[src/rtl/hazard_stall_ctrl.sv]
// hazard_stall_ctrl: load-use stall, MDU freeze and branch flush control for IF/ID and ID/EX
//   clk, rst_n            : pipeline clock, async active-low reset
//   IFID_Rs/Rt/uses_rt    : source operands of the instruction in ID
//   IDEX_MemRead/IDEX_Rt  : load in EX and its destination
//   branch_taken          : taken branch resolved in EX
//   mdu_start             : MDU op entered EX (1-cycle pulse)
//   PCWrite/IFIDWrite     : PC and IF/ID load enables
//   IFID_Flush/IDEX_Bubble: NOP insertion into IF/ID and ID/EX
//   mdu_busy              : pipeline frozen for an MDU op
//   stall_cycles          : saturating count of cycles with IFIDWrite=0
module hazard_stall_ctrl #(
    parameter int REG_ADDR_W  = 5,
    parameter int MDU_LATENCY = 4,
    parameter int CNT_W       = 16
) (
    input  logic                  clk,
    input  logic                  rst_n,
    input  logic [REG_ADDR_W-1:0] IFID_Rs,
    input  logic [REG_ADDR_W-1:0] IFID_Rt,
    input  logic                  IFID_uses_rt,
    input  logic                  IDEX_MemRead,
    input  logic [REG_ADDR_W-1:0] IDEX_Rt,
    input  logic                  branch_taken,
    input  logic                  mdu_start,
    output logic                  PCWrite,
    output logic                  IFIDWrite,
    output logic                  IFID_Flush,
    output logic                  IDEX_Bubble,
    output logic                  mdu_busy,
    output logic [CNT_W-1:0]      stall_cycles
);
    localparam logic [0:0] RUN      = 1'b0;
    localparam logic [0:0] MDU_BUSY = 1'b1;
    localparam logic [3:0] LAT_M1   = 4'(MDU_LATENCY - 1);
    logic [0:0] state;
    logic [3:0] cnt;
    logic       luh;
    assign luh = IDEX_MemRead & (IDEX_Rt != '0) &
                 ((IDEX_Rt == IFID_Rs) | (IFID_uses_rt & (IDEX_Rt == IFID_Rt)));
    // Outputs are gated by rst_n so the pipeline is held safe while in reset.
    // A taken branch outranks luh: the stalled instruction is on the wrong path.
    always_comb begin
        mdu_busy    = rst_n & (state == MDU_BUSY);
        IFID_Flush  = rst_n & ~mdu_busy & branch_taken;
        PCWrite     = rst_n & ~mdu_busy & (branch_taken | ~luh);
        IFIDWrite   = PCWrite;
        IDEX_Bubble = ~rst_n | mdu_busy | branch_taken | luh;
    end
    // cnt runs LATENCY-1 down to 0 giving exactly MDU_LATENCY frozen cycles.
    always_ff @(posedge clk or negedge rst_n) begin
        if (!rst_n) begin
            state <= RUN;
            cnt   <= '0;
        end else if (state == RUN) begin
            if (mdu_start && !branch_taken) begin
                state <= MDU_BUSY;
                cnt   <= LAT_M1;
            end
        end else begin
            state <= (cnt == '0) ? RUN : MDU_BUSY;
            cnt   <= (cnt == '0) ? cnt : cnt - 1'b1;
        end
    end
    always_ff @(posedge clk or negedge rst_n) begin
        if (!rst_n)
            stall_cycles <= '0;
        else if (!IFIDWrite && stall_cycles != '1)
            stall_cycles <= stall_cycles + 1'b1;
    end
endmodule
[config.mk]
export PLATFORM = ihp-sg13g2
export DESIGN_NAME = hazard_stall_ctrl
export DESIGN_NICKNAME = d
export VERILOG_FILES = /design/src/rtl/hazard_stall_ctrl.sv
export SDC_FILE = /design/constraint.sdc
export NUM_CORES = 1
export LEC_CHECK = 0
export ABC_AREA = 1
export BUFFER_PORTS_ARGS = -buffer_cell sg13g2_buf_2
export CAP_MARGIN = 20
export CORE_MARGIN = 35
export CORE_UTILIZATION = 57
export DETAILED_ROUTE_END_ITERATION = 10
export GPL_TIMING_DRIVEN = 0
export PLACE_DENSITY = 0.93
export SYNTH_ARGS = -nofsm -noshare
export SYNTH_HDL_FRONTEND = slang
export SYNTH_SLANG_ARGS = --single-unit
[constraint.sdc]
create_clock -name clk -period 3.6 [get_ports clk]
set_clock_uncertainty 0.2 [all_clocks]
set_input_delay 0.54 -clock clk [delete_from_list [all_inputs] [get_ports clk]]
set_output_delay 0.54 -clock clk [all_outputs]
set_load 0.005 [all_outputs]
---- Yosys cells after proc, flatten, opt, wreduce, memory -nomap -nowiden ----
Cells that the tools add are included.
operators by class
  $add $sub $neg .......................... 2
  multiply operators ...................... 0
  div/mod/pow operators ................... 0
  order comparisons ....................... 0
  eq/ne operators ......................... 4
  shifts and indexed selects .............. 0
  mux-type cells .......................... 6
  bitwise gates (word level) .............. 15
  reduce and logical (&&, ||, !) cells .... 8
operator list
  cell                                              number
  adder 16 x 1 -> 16 bit, second input constant     1
  inequality test 16 bit, second input constant     1
  two-way mux 4 bit                                 3
  == test 5 bit                                     2
  bitwise AND 1 bit                                 7
  OR 1 bit                                          5
  nonzero test 5 bit                                1
  logical NOT 4 bit                                 1
  subtractor 4 x 1 -> 4 bit, second input constant  1
  two-way mux 1 bit                                 3
  inverter 1 bit                                    3
  logical AND 1 bit                                 2
  logical NOT 1 bit                                 2
  inequality test 2 bit, second input constant      1
  AND reduction 2 bit                               1
  nonzero test 2 bit                                1
word-level totals
  register bits after elaboration ......... 21
  bits in latches ......................... 0
  bits in writable memories ............... 0
  ROM bits ................................ 0
  input bits .............................. 21
  output and inout port bits .............. 21
  word-level logic and storage cells ...... 38
  memories kept ........................... 0

---- Longest topological paths before layout ----
Gate-level depths: netlist (run 1).
  depth after elaboration ................. 9
  gate-level depth with buffers ........... 12
  gate-level depth less buffers ........... 11

---- Worst setup path before layout (run 1) ----
Ideal clock, no wire load.
  kind .................................... input to output
  start point ............................. in IDEX_Rt[3]
  end point ............................... out PCWrite
  data arrival time ....................... 1.276 ns
  required time ........................... 2.860 ns
  slack ................................... 1.584 ns
  stages on the path ...................... 9
  path buffers ............................ 1
  cell sequence ........................... inv_1 > nor2_1 > nor4_1 > nand3_1 > nand2_1 > nand2_1 > a21oi_2 > inv_1 > buf_1
between the ends
  word-level cells in the longest chain between the ends .. 7
  elaborated cells on any way between the ends .. 10
  those cells by class .................... 2 x eq/ne; 7 x bitwise; 1 x reduce/logical
RTL lines
  item                   line  source
  start, declared        22    input logic [REG_ADDR_W-1:0] IDEX_Rt,
  == test 5 bit          39    ((IDEX_Rt == IFID_Rs) | (IFID_uses_rt & (IDEX_Rt == IFID_Rt)));
  bitwise AND 1 bit      39
  OR 1 bit               39
  bitwise AND 1 bit (*)  38    assign luh = IDEX_MemRead & (IDEX_Rt != '0) &
  inverter 1 bit (*)     45    PCWrite = rst_n & ~mdu_busy & (branch_taken | ~luh);
  OR 1 bit (*)           45
  bitwise AND 1 bit (*)  45
  end, declared          25    output logic PCWrite,
Mark *: on every way between the ends. The rest lies on a longest branch, timed or not.

---- Final worst setup path (run 1) ----
Same ends and word-level chain as after synthesis.

==> results of run 1 <==
-- worst max-delay path, cell delays in order --
cell	delay, ns
buf_2	0.07
inv_1	0.09
nor2_1	0.07
nor3_1	0.13
nand4_1	0.14
nand2_1	0.06
nand2_1	0.10
a21oi_2	0.20
inv_1	0.12
buf_1	0.09
buf_2	0.07
-- worst paths after layout --
path | startpoint | to | slack (ns) | depth (start not counted)
worst min-delay path | cnt[3] | cnt[3] | 0.09 | 2
worst max register to register | stall_cycles[1] | stall_cycles[3] | 1.26 | 13
min in group asynchronous | rst_n | stall_cycles[14] | 0.49 | 2
worst max-delay path | IDEX_Rt[3] | PCWrite | 1.18 | 11
worst min register to register | cnt[3] | cnt[3] | 0.09 | 2
max in group asynchronous | rst_n | stall_cycles[0] | 2.40 | 3
-- cells by family (layout without fill, tap and decap cells) --
family                    Yosys count  after routing  synth area share (%)
AOI/OAI and AO/OA                  16             16                  6.71
buffers and inverters              26             82                  7.72
and+or+nand+nor                    95             95                  34.4
DFF                                21             21                  43.8
xor gates and xnor gates           12             12                  7.41
-- through the flow --
step | setup WS (ns) | utilization [%]
finish | 1.18 | 73.4
global route | 1.01 | 73.4
CTS | 1.19 | 73.4
detailed placement | 1.20 | 71.9
global placement | 1.33 | 70.5
floorplan | 1.58 | -
-- report_power, final --
group	switching (mW)	internal [mW]
registers	0.0367	0.389
clock network	0.0479	0.0302
logic	0.116	0.0950
-- per-layer routing --
layer / part of all wire, % / routed length (um)
Metal5: 0.33 / 18
Metal3: 36 / 1990
Metal4: 3.1 / 169
Metal2: 60 / 3300
-- registers in the layout, summed over array words and instances, names as in the netlist --
register,flops
cnt,4
state,1
stall_cycles,16
-- layout make-up --
cell class / count / share of cell area (%)
buffer: 5 / 2.37
clock buffer: 5 / 1.60
clock inverter: 3 / 0.576
inverter: 21 / 4.03
multi-input combinational: 123 / 40.2
sequential: 21 / 36.3
timing repair buffer: 48 / 14.9
-- placed cells by master, fill, tap and decap left out --
cell type	instances
nand2_1	36
buf_1	9
xor2_1	6
inv_1	24
nor2_1	12
nand3_1	22
buf_2	46
nand4_1	2
dfrbpq_1	21
xnor2_1	6
a21oi_1	3
nor4_1	2
a21oi_2	1
buf_8	1
nor2b_1	10
nand2b_1	1
o21ai_1	9
nor3_1	4
buf_4	2
nand2_2	3
a21o_1	1
a22oi_1	2
nor3_2	3
==> out/results.txt, run 1 <==
Number of setup buffers added after CTS -> 0
Power, Total -> 715 uW
Period utilization -> 67.2%
Vias in the first global route -> 1227
FILL cells -> 179
Input/output buffers -> 41
Detailed-route DRC error count -> 0
Width of the die -> 134 um
Dpl cell area -> 2770 um2
Register area share after synthesis -> 43.8%
CTS Hold Bufs -> 0
Clock tree buffer depth -> 2
1st-pass router iterations -> 4
Multi-input logic area -> 1140 um2
Post-synth cell types -> 22
GRT Util Overall -> 4.14%
Starting Density -> 60.9%
Data required, critical path -> 2.86 ns
Clock transition at the registers of the reported paths -> 0.06 ns
Final setup viols -> 0
Worst setup SP type -> input port
Max-fanout violation count -> 0
Total of max-cap violations -> 0
Antenna violations before repair -> 0
Finished Layout Cells -> 226
Fin. Hold Viols -> 0
Metal2 Track Usage GR -> 11.6%
Total placed cells including tap cells -> 218
Synthesized area -> 2350 um2
H-Tree Depth -> 2
Largest net degree at the start of global routing -> 9
Min Tclk post-route -> 2.42 ns
Fin nets -> 246
Status -> finished clean
Synth Instances -> 170
Worst Setup Path Type -> input port to output pin
Synth top cells by count -> 36 x nand2_1, 22 x nand3_1, 21 x dfrbpq_1, 21 x inv_1, 12 x nor2_1
Worst-Margin Slew -> 0.235 ns
Hold WC Path Type -> register to register
Total grt overflow -> 0
CTS Buf Count -> 5
CP endpoint kind -> output pin
Synth-to-Final Area Change -> 20.6%
Arrival @ worst endpoint -> 1.68 ns
Synth Area per Inst -> 13.8 um2
Root Driver -> buf_2
Finished Cell Area -> 2840 um2
FF/Latch Area -> 1030 um2
N_diodes -> 0
Final Max Slew Viols -> 0
Metal3 global-route usage -> 5.61%
CTS Sinks -> 21
Crit Path Max Fanout -> 8
Relative slew slack -> 90.6%
Top cell type's share of synthesized area -> 43.8%
Tap cells -> 0
HPWL Detailed -> 4.66 mm
Die span in y -> 134 um
Synth Warn # -> 1
LEAKAGE -> 81.1 nW
IO Count -> 42
Metal4 GRT Util -> 0%
Max IR drop VDD -> 3.37 mV
CTS tree -> done
PD cells -> 252 nW/um2
Share of layout cells above drive strength 1 -> 24.8%
Final ANT Viol Nets -> 0
Top-count cell post-synth -> nand2_1
Post-CTS sizing -> 0
Area contributors post-synth -> dfrbpq_1 44%, nand2_1 11%, nand3_1 8.5%, inv_1 4.9%, nor2b_1 3.9%
RSZ-0062 raised after global routing -> false
Hold_ws -> 0.0874 ns
Routability Congestion -> 0.523
TNS Setup -> 0 ns
FMAX -> 414 MHz
Worst skew pair latency -> 0.19 ns
DR vias/cell -> 5.73
DIE AREA -> 18000 um2
Drt total wl -> 5.48 mm
GRT busiest layer -> Metal2
Post-DR wirelength/cell -> 24.3 um
Syn nets -> 191
CORE AREA -> 3860 um2
Main flop type after synthesis -> dfrbpq_1
Global-route wire length before repair -> 8.26 mm
FF+latch count, synth -> 21
Vias -> 1294
Initial DRC Count -> 75
Row count -> 16
Post-synth top area cell -> dfrbpq_1
Power figures use the tool's default switching activity.
==> run 2, diff against run 1 <==
--- a/config.mk
+++ b/config.mk
@@ -5,14 +5,14 @@
 export SDC_FILE = /design/constraint.sdc
 export NUM_CORES = 1
 export LEC_CHECK = 0
-export ABC_AREA = 1
+export ABC_AREA = 0
 export BUFFER_PORTS_ARGS = -buffer_cell sg13g2_buf_2
 export CAP_MARGIN = 20
 export CORE_MARGIN = 35
-export CORE_UTILIZATION = 57
+export CORE_UTILIZATION = 46
 export DETAILED_ROUTE_END_ITERATION = 10
 export GPL_TIMING_DRIVEN = 0
-export PLACE_DENSITY = 0.93
+export PLACE_DENSITY = 0.83
 export SYNTH_ARGS = -nofsm -noshare
 export SYNTH_HDL_FRONTEND = slang
 export SYNTH_SLANG_ARGS = --single-unit
==> constraint.sdc (replaced) <==
create_clock -name clk -period 2.2 [get_ports clk]
set_clock_uncertainty 0.2 [all_clocks]
set_input_delay 0.33 -clock clk [delete_from_list [all_inputs] [get_ports clk]]
set_output_delay 0.33 -clock clk [all_outputs]
set_load 0.005 [all_outputs]
==> run 2 against run 1 <==
Global-route usage decreased by 0.60 points. Largest power group unchanged. Clock-buffer cell count unchanged. Highest routed layer is now Metal4. Synthesized cell count decreased by 32%. Via count decreased by 26%. Critical path type unchanged.
==> out/results.txt, run 2 <==
Arrival @ worst endpoint -> 1.56 ns (-0.12 ns)
Fin nets -> 192 (-22%)
Min Tclk post-route -> 2.09 ns
Hold WC Path Type -> register to register
FMAX -> 479 MHz
Top cell type's share of synthesized area -> 50.3% (+6.6 points)
N_diodes -> 0 (unchanged)
Worst skew pair latency -> 0.20 ns (about the same)
Fin. Hold Viols -> 0 (unchanged)
Final setup viols -> 0 (unchanged)
Detailed-route DRC error count -> 0 (unchanged)
Syn nets -> 137 (-28%)
Drt total wl -> 4.78 mm (-13%)
TNS Setup -> 0 ns (unchanged)
Root Driver -> buf_2
Post-synth cell types -> 26 (+18%)
DIE AREA -> 18700 um2 (+3.7%)
CTS tree -> done
Tap cells -> 0 (unchanged)
H-Tree Depth -> 2 (unchanged)
Synth-to-Final Area Change -> 23.8%
PD cells -> 430 nW/um2 (+70%)
Max IR drop VDD -> 5.12 mV (+52%)
Data required, critical path -> 1.67 ns (-1.19 ns)
FF+latch count, synth -> 21 (unchanged)
FILL cells -> 211 (+18%)
Number of setup buffers added after CTS -> 0 (unchanged)
Global-route wire length before repair -> 6.90 mm (-16%)
Synth top cells by count -> 21 x dfrbpq_1, 14 x xnor2_1, 9 x and2_1, 9 x xor2_1
Status -> finished clean
Top-count cell post-synth -> dfrbpq_1
Input/output buffers -> 41 (unchanged)
Routed wl Metal4 -> 50 um (-70%)
Total grt overflow -> 0 (unchanged)
Commonest non-fill, non-tap cells in the layout -> 49 x buf_2, 21 x dfrbpq_1, 14 x xnor2_1
Final worst setup slack -> 0.114 ns (-1.07 ns)
Vias in the first global route -> 959 (-22%)
CP endpoint kind -> output pin
CTS Hold Bufs -> 0 (unchanged)
DR vias/cell -> 5.57 (-2.7%)
RSZ-0062 raised after global routing -> false
Worst-Margin Slew -> 0.243 ns (+0.00799 ns)
Max reg flops -> 16 (unchanged)
Synthesized area -> 2040 um2 (-13%)
Final ANT Viol Nets -> 0 (unchanged)
Worst Setup Path Type -> input port to output pin
Post-synth top area cell -> dfrbpq_1
Crit Path Max Fanout -> 8 (unchanged)
CTS Buf Count -> 5 (unchanged)
Post-CTS sizing -> 0 (unchanged)
Synth Instances -> 116 (-32%)
Starting Density -> 51.0% (-9.9 points)
CORE AREA -> 4010 um2 (+3.8%)
LEAKAGE -> 105 nW (+29%)
Max-fanout violation count -> 0 (unchanged)
Synth Warn # -> 1 (unchanged)
Largest Register -> stall_cycles
Most common cell after layout, fill and taps aside -> buf_2
Worst setup SP type -> input port
Antenna violations before repair -> 0 (unchanged)
Total of max-cap violations -> 0 (unchanged)
Top flop regs -> stall_cycles x16, cnt x4, state x1
GRT Util Overall -> 3.55% (-0.60 points)
Final Max Slew Viols -> 0 (unchanged)
Largest net degree at the start of global routing -> 9 (unchanged)
Routability Congestion -> 0.563 (+7.8%)
Area contributors post-synth -> dfrbpq_1 50%, xnor2_1 9.9%, xor2_1 6.4%, nand4_1 4.3%, and2_1 4.0%
DRT Metal2 WL -> 2.51 mm (-24%)
1st-pass router iterations -> 4 (unchanged)
Relative slew slack -> 90.3% (-0.32 points)
Clock tree buffer depth -> 2 (unchanged)
Register area share after synthesis -> 50.3% (+6.6 points)
Die span in y -> 137 um (+1.8%)
Share of layout cells above drive strength 1 -> 30.2% (+5.5 points)
Metal3 WL -> 2.22 mm (+12%)
Main flop type after synthesis -> dfrbpq_1
CTS Sinks -> 21 (unchanged)
Post-DR wirelength/cell -> 27.8 um (+15%)
HPWL Detailed -> 4.01 mm (-14%)
Width of the die -> 137 um (+1.8%)
Row count -> 16 (unchanged)
IO Count -> 42 (unchanged)
Clock transition at the registers of the reported paths -> 0.06 ns (about the same)
Initial DRC Count -> 44 (-41%)
Period utilization -> 94.8%
Synth Area per Inst -> 17.6 um2 (+27%)
Dpl ws -> 0.0610 ns (-1.14 ns)
Vias -> 958 (-26%)
## run 2: changes by cell type after synthesis, sizes merged, moves of 2 or more
cell / change
nand3: -14
xnor2: +8
nor3: -4
inv: -17
nand4: +6
nor2b: -7
and4: +2
and2: +10
o21ai: -3
nor2: -9
xor2: +3
nand2: -32
mux2: +2
## run 2: final cells by class
| type | count | area [um2] | area share [%] |
|---|---|---|---|
| clock inverters | 3 | 16.3 | 0.645 |
| multi-input cells | 86 | 947 | 37.4 |
| inverters | 4 | 21.8 | 0.860 |
| repair buffers | 48 | 425 | 16.8 |
| flip-flops and latches | 21 | 1030 | 40.6 |
| clock buffers | 5 | 45.4 | 1.79 |
| plain buffers | 5 | 47.2 | 1.86 |
## run 2: worst max-delay path: stages
cell and delay (ns):
buf_2 0.08, xor2_1 0.11, nor4_1 0.18, a22oi_1 0.11
o21ai_1 0.11, buf_2 0.14, buf_2 0.11, buf_1 0.17
inv_1 0.07, buf_1 0.07, buf_2 0.08
## run 2: final timing paths
path,startpoint,to,slack (ns),cells after the start
min in group asynchronous,rst_n,stall_cycles[12],0.26,2
worst max-delay path,IDEX_Rt[1],PCWrite,0.11,11
max in group asynchronous,rst_n,stall_cycles[13],1.23,3
worst min register to register,stall_cycles[11],stall_cycles[11],0.1,1
worst min-delay path,stall_cycles[11],stall_cycles[11],0.1,1
worst max register to register,stall_cycles[2],stall_cycles[7],0.42,8
## run 2: kinds of logic (layout without fill, tap and decap cells)
kind of cell | Yosys count | in the layout | synth area share, %
and+or+nand+nor | 49 | 49 | 22.6
muxes | 2 | 2 | 1.77
AOI/OAI and AO/OA | 12 | 12 | 5.59
DFF | 21 | 21 | 50.3
xor gates and xnor gates | 23 | 23 | 16.3
buffers and inverters | 9 | 65 | 3.37
## run 2: report_power, final
group	switching, mW	total (mW)	internal, mW
clock network	0.0805	0.130	0.0495
registers	0.0540	0.690	0.636
logic	0.128	0.268	0.139
total	0.263	1.09	0.825
## run 2: through the flow
step	utilization (%)	power (mW)	hold WS (ns)	std cells	instance area, um2
after detailed placement	61.6	0.976	0.0792	164	2470
after CTS	63.1	1.10	0.0968	172	2530
after global routing	63.2	1.15	0.114	172	2530
final	63.2	1.09	0.0957	172	2530
after floorplan	-	0.835	0.0605	116	2040
after global placement	60.3	0.948	0.0725	157	2420
## run 2: per-layer routing
layer	global-route usage, %	vias to the layer above	share of wire (%)
Metal2	8.49	422	52
Metal3	5.96	8	46
Metal1	-	528	-
Metal5	0	-	0
Metal4	0	0	1.0
==> run 3, diff against run 2 <==
==> config.mk (replaced) <==
export PLATFORM = ihp-sg13g2
export DESIGN_NAME = hazard_stall_ctrl
export DESIGN_NICKNAME = d
export VERILOG_FILES = /design/src/rtl/hazard_stall_ctrl.sv
export SDC_FILE = /design/constraint.sdc
export NUM_CORES = 1
export LEC_CHECK = 0
export ABC_AREA = 1
export BUFFER_PORTS_ARGS = -buffer_cell sg13g2_buf_2
export CORE_MARGIN = 35
export CORE_UTILIZATION = 47
export DETAILED_ROUTE_END_ITERATION = 10
export GPL_TIMING_DRIVEN = 0
export PLACE_DENSITY = 0.82
export SYNTH_ARGS = -nofsm -noshare
export SYNTH_HDL_FRONTEND = slang
export SYNTH_SLANG_ARGS = --single-unit
==> run 3 against run 2 <==
Non-clock buffer count increased by 9. Global-route usage rose by 0.096 points. Utilization grew 1.5 points. Via count increased by 31%. Sequential share of layout area decreased by 5.5 points. Critical path depth rose by 2. Worst setup slack better by 0.047 ns. Maximum frequency grew 2.3%. Sequential cell count did not move. Hold slack improved by 0.0058 ns. Highest routed layer unchanged.
==> out/results.txt, run 3 (synthesis results as in run 1) <==
DIE AREA -> 19800 um2 (+6.0%)
Row count -> 17 (+1)
CTS Sinks -> 21 (unchanged)
TNS Setup -> 0 ns (unchanged)
Routability Congestion -> 0.481 (-15%)
Antenna violations before repair -> 0 (unchanged)
Starting Density -> 51.9% (+0.82 points)
Vias in the first global route -> 1224 (+28%)
Worst-Margin Slew -> 0.230 ns (-0.0130 ns)
Critical Path Max Stage Delay -> 0.21 ns (+0.03 ns)
Post-DR wirelength/cell -> 23.3 um (-16%)
Fin. Hold Viols -> 0 (unchanged)
Largest Register -> stall_cycles
Total grt overflow -> 0 (unchanged)
Status -> finished clean
Max reg flops -> 16 (unchanged)
Finished Core Util -> 64.7% (+1.5 points)
Commonest non-fill, non-tap cells in the layout -> 42 x buf_2, 36 x nand2_1, 24 x inv_1
Detailed-route DRC error count -> 0 (unchanged)
N_diodes -> 0 (unchanged)
Most common cell after layout, fill and taps aside -> buf_2
Final ANT Viol Nets -> 0 (unchanged)
Min Tclk post-route -> 2.04 ns (-0.0468 ns)
Worst skew pair latency -> 0.19 ns (about the same)
R2r setup slk -> 0.16 ns (-0.26 ns)
Period utilization -> 92.7% (-2.1 points)
IO Count -> 42 (unchanged)
Worst setup SP type -> register
Clock transition at the registers of the reported paths -> 0.04 ns (-0.02 ns)
Power, Total -> 1.23 mW (+13%)
Arrival @ worst endpoint -> 1.91 ns (+0.35 ns)
LEAKAGE -> 115 nW (+9.6%)
Width of the die -> 141 um (+3.0%)
Synth-to-Final Area Change -> 24.8%
HPWL Detailed -> 4.49 mm (+12%)
Initial DRC Count -> 53 (+20%)
CP Cell Sequence -> nand2_2 -> nor3_2 -> nand4_1 -> nor3_2 -> nand3_1 -> nor3_2 -> nand3_1 -> buf_4 -> nand2_2 -> buf_8 -> buf_2 -> nand2_1 -> nand2_1
1st-pass router iterations -> 4 (unchanged)
Critical path buffers and inverters -> 3 (-4)
Crit Path Max Fanout -> 8 (unchanged)
CP endpoint kind -> register
Share of layout cells above drive strength 1 -> 25.1% (-5.1 points)
Final Max Slew Viols -> 0 (unchanged)
CP top delay family -> simple AND/OR/NAND/NOR gates
Fin nets -> 255 (+33%)
Relative slew slack -> 90.8% (+0.52 points)
Drt total wl -> 5.48 mm (+14%)
CTS Buf Count -> 5 (unchanged)
Most used cell, CP -> nor3_2
CTS Hold Bufs -> 0 (unchanged)
GRT Util Overall -> 3.64% (+0.096 points)
PD cells -> 418 nW/um2 (-2.7%)
Finished Layout Cells -> 235 (+37%)
CTS tree -> done
FILL cells -> 243 (+15%)
Vias -> 1252 (+31%)
Global-route wire length before repair -> 7.93 mm (+15%)
CORE AREA -> 4530 um2 (+13%)
Largest net degree at the start of global routing -> 9 (unchanged)
Final setup viols -> 0 (unchanged)
Slowest library cell on the worst path -> dfrbpq_2
H-Tree Depth -> 2 (unchanged)
Total placed cells including tap cells -> 218 (+33%)
Tap cells -> 0 (unchanged)
DR vias/cell -> 5.33 (-4.3%)
Worst Setup Path Type -> register to register
Input/output buffers -> 41 (unchanged)
Die span in y -> 141 um (+3.0%)
Top flop regs -> stall_cycles x16, cnt x4, state x1
Data required, critical path -> 2.07 ns (+0.40 ns)
Max IR drop VDD -> 6.45 mV (+26%)
Max-fanout violation count -> 0 (unchanged)
Total of max-cap violations -> 0 (unchanged)
Root Driver -> buf_4
Clock tree buffer depth -> 2 (unchanged)
Hold WC Path Type -> register to register
FMAX -> 490 MHz (+2.3%)
==> run 3: worst min-delay path: stages (launching register included) <==
cell and delay [ns]:
dfrbpq_1 0.19, o21ai_1 0.05, nor2b_1 0.03
==> run 3: final cells by class <==
class	instances	area, um2	share of cell area, %
buffer	5	67.1	2.29
clock buffer	5	72.6	2.47
clock inverter	3	16.3	0.557
inverter	21	114	3.90
multi-input combinational	123	1140	38.9
sequential	21	1030	35.2
timing repair buffer	57	490	16.7
==> run 3: power by group <==
group,total [mW],switching (mW),internal (mW)
clock network,0.175,0.0874,0.0878
logic,0.350,0.190,0.160
registers,0.702,0.0583,0.643
total,1.23,0.336,0.891
==> run 3: final timing paths <==
kind	startpoint	to	cells past startpoint
worst max register to register	stall_cycles[1]	stall_cycles[5]	13
worst max-delay path	stall_cycles[1]	stall_cycles[5]	13
max in group asynchronous	rst_n	stall_cycles[6]	3
worst min-delay path	cnt[3]	cnt[3]	2
min in group asynchronous	rst_n	stall_cycles[15]	2
worst min register to register	cnt[3]	cnt[3]	2
==> run 3: metal layers <==
| metal | global-route usage, % | vias to the layer above | routed length, um |
|---|---|---|---|
| Metal5 | 0 | - | 0 |
| Metal4 | 0 | 0 | 112 |
| Metal3 | 5.29 | 23 | 2110 |
| Metal2 | 9.76 | 530 | 3260 |
| Metal1 | - | 699 | - |
==> run 3: stage by stage <==
stage	instance area, um2	setup slack, ns	hold slack [ns]
finish	2930	0.161	0.102
global route	2930	-0.00308	0.113
CTS	2880	0.0139	0.102
detailed placement	2770	-0.107	0.0895
global placement	2720	0.159	0.0686
floorplan	2350	0.365	0.0578
==> run 3: what timing repair did <==
action | CTS | global route
gates resized for setup | 0 | 3
pin swaps | 2 | 6
endpoints found under the setup margin | 8 | 9
setup buffers | 2 | 7
cloned | 0 | 0
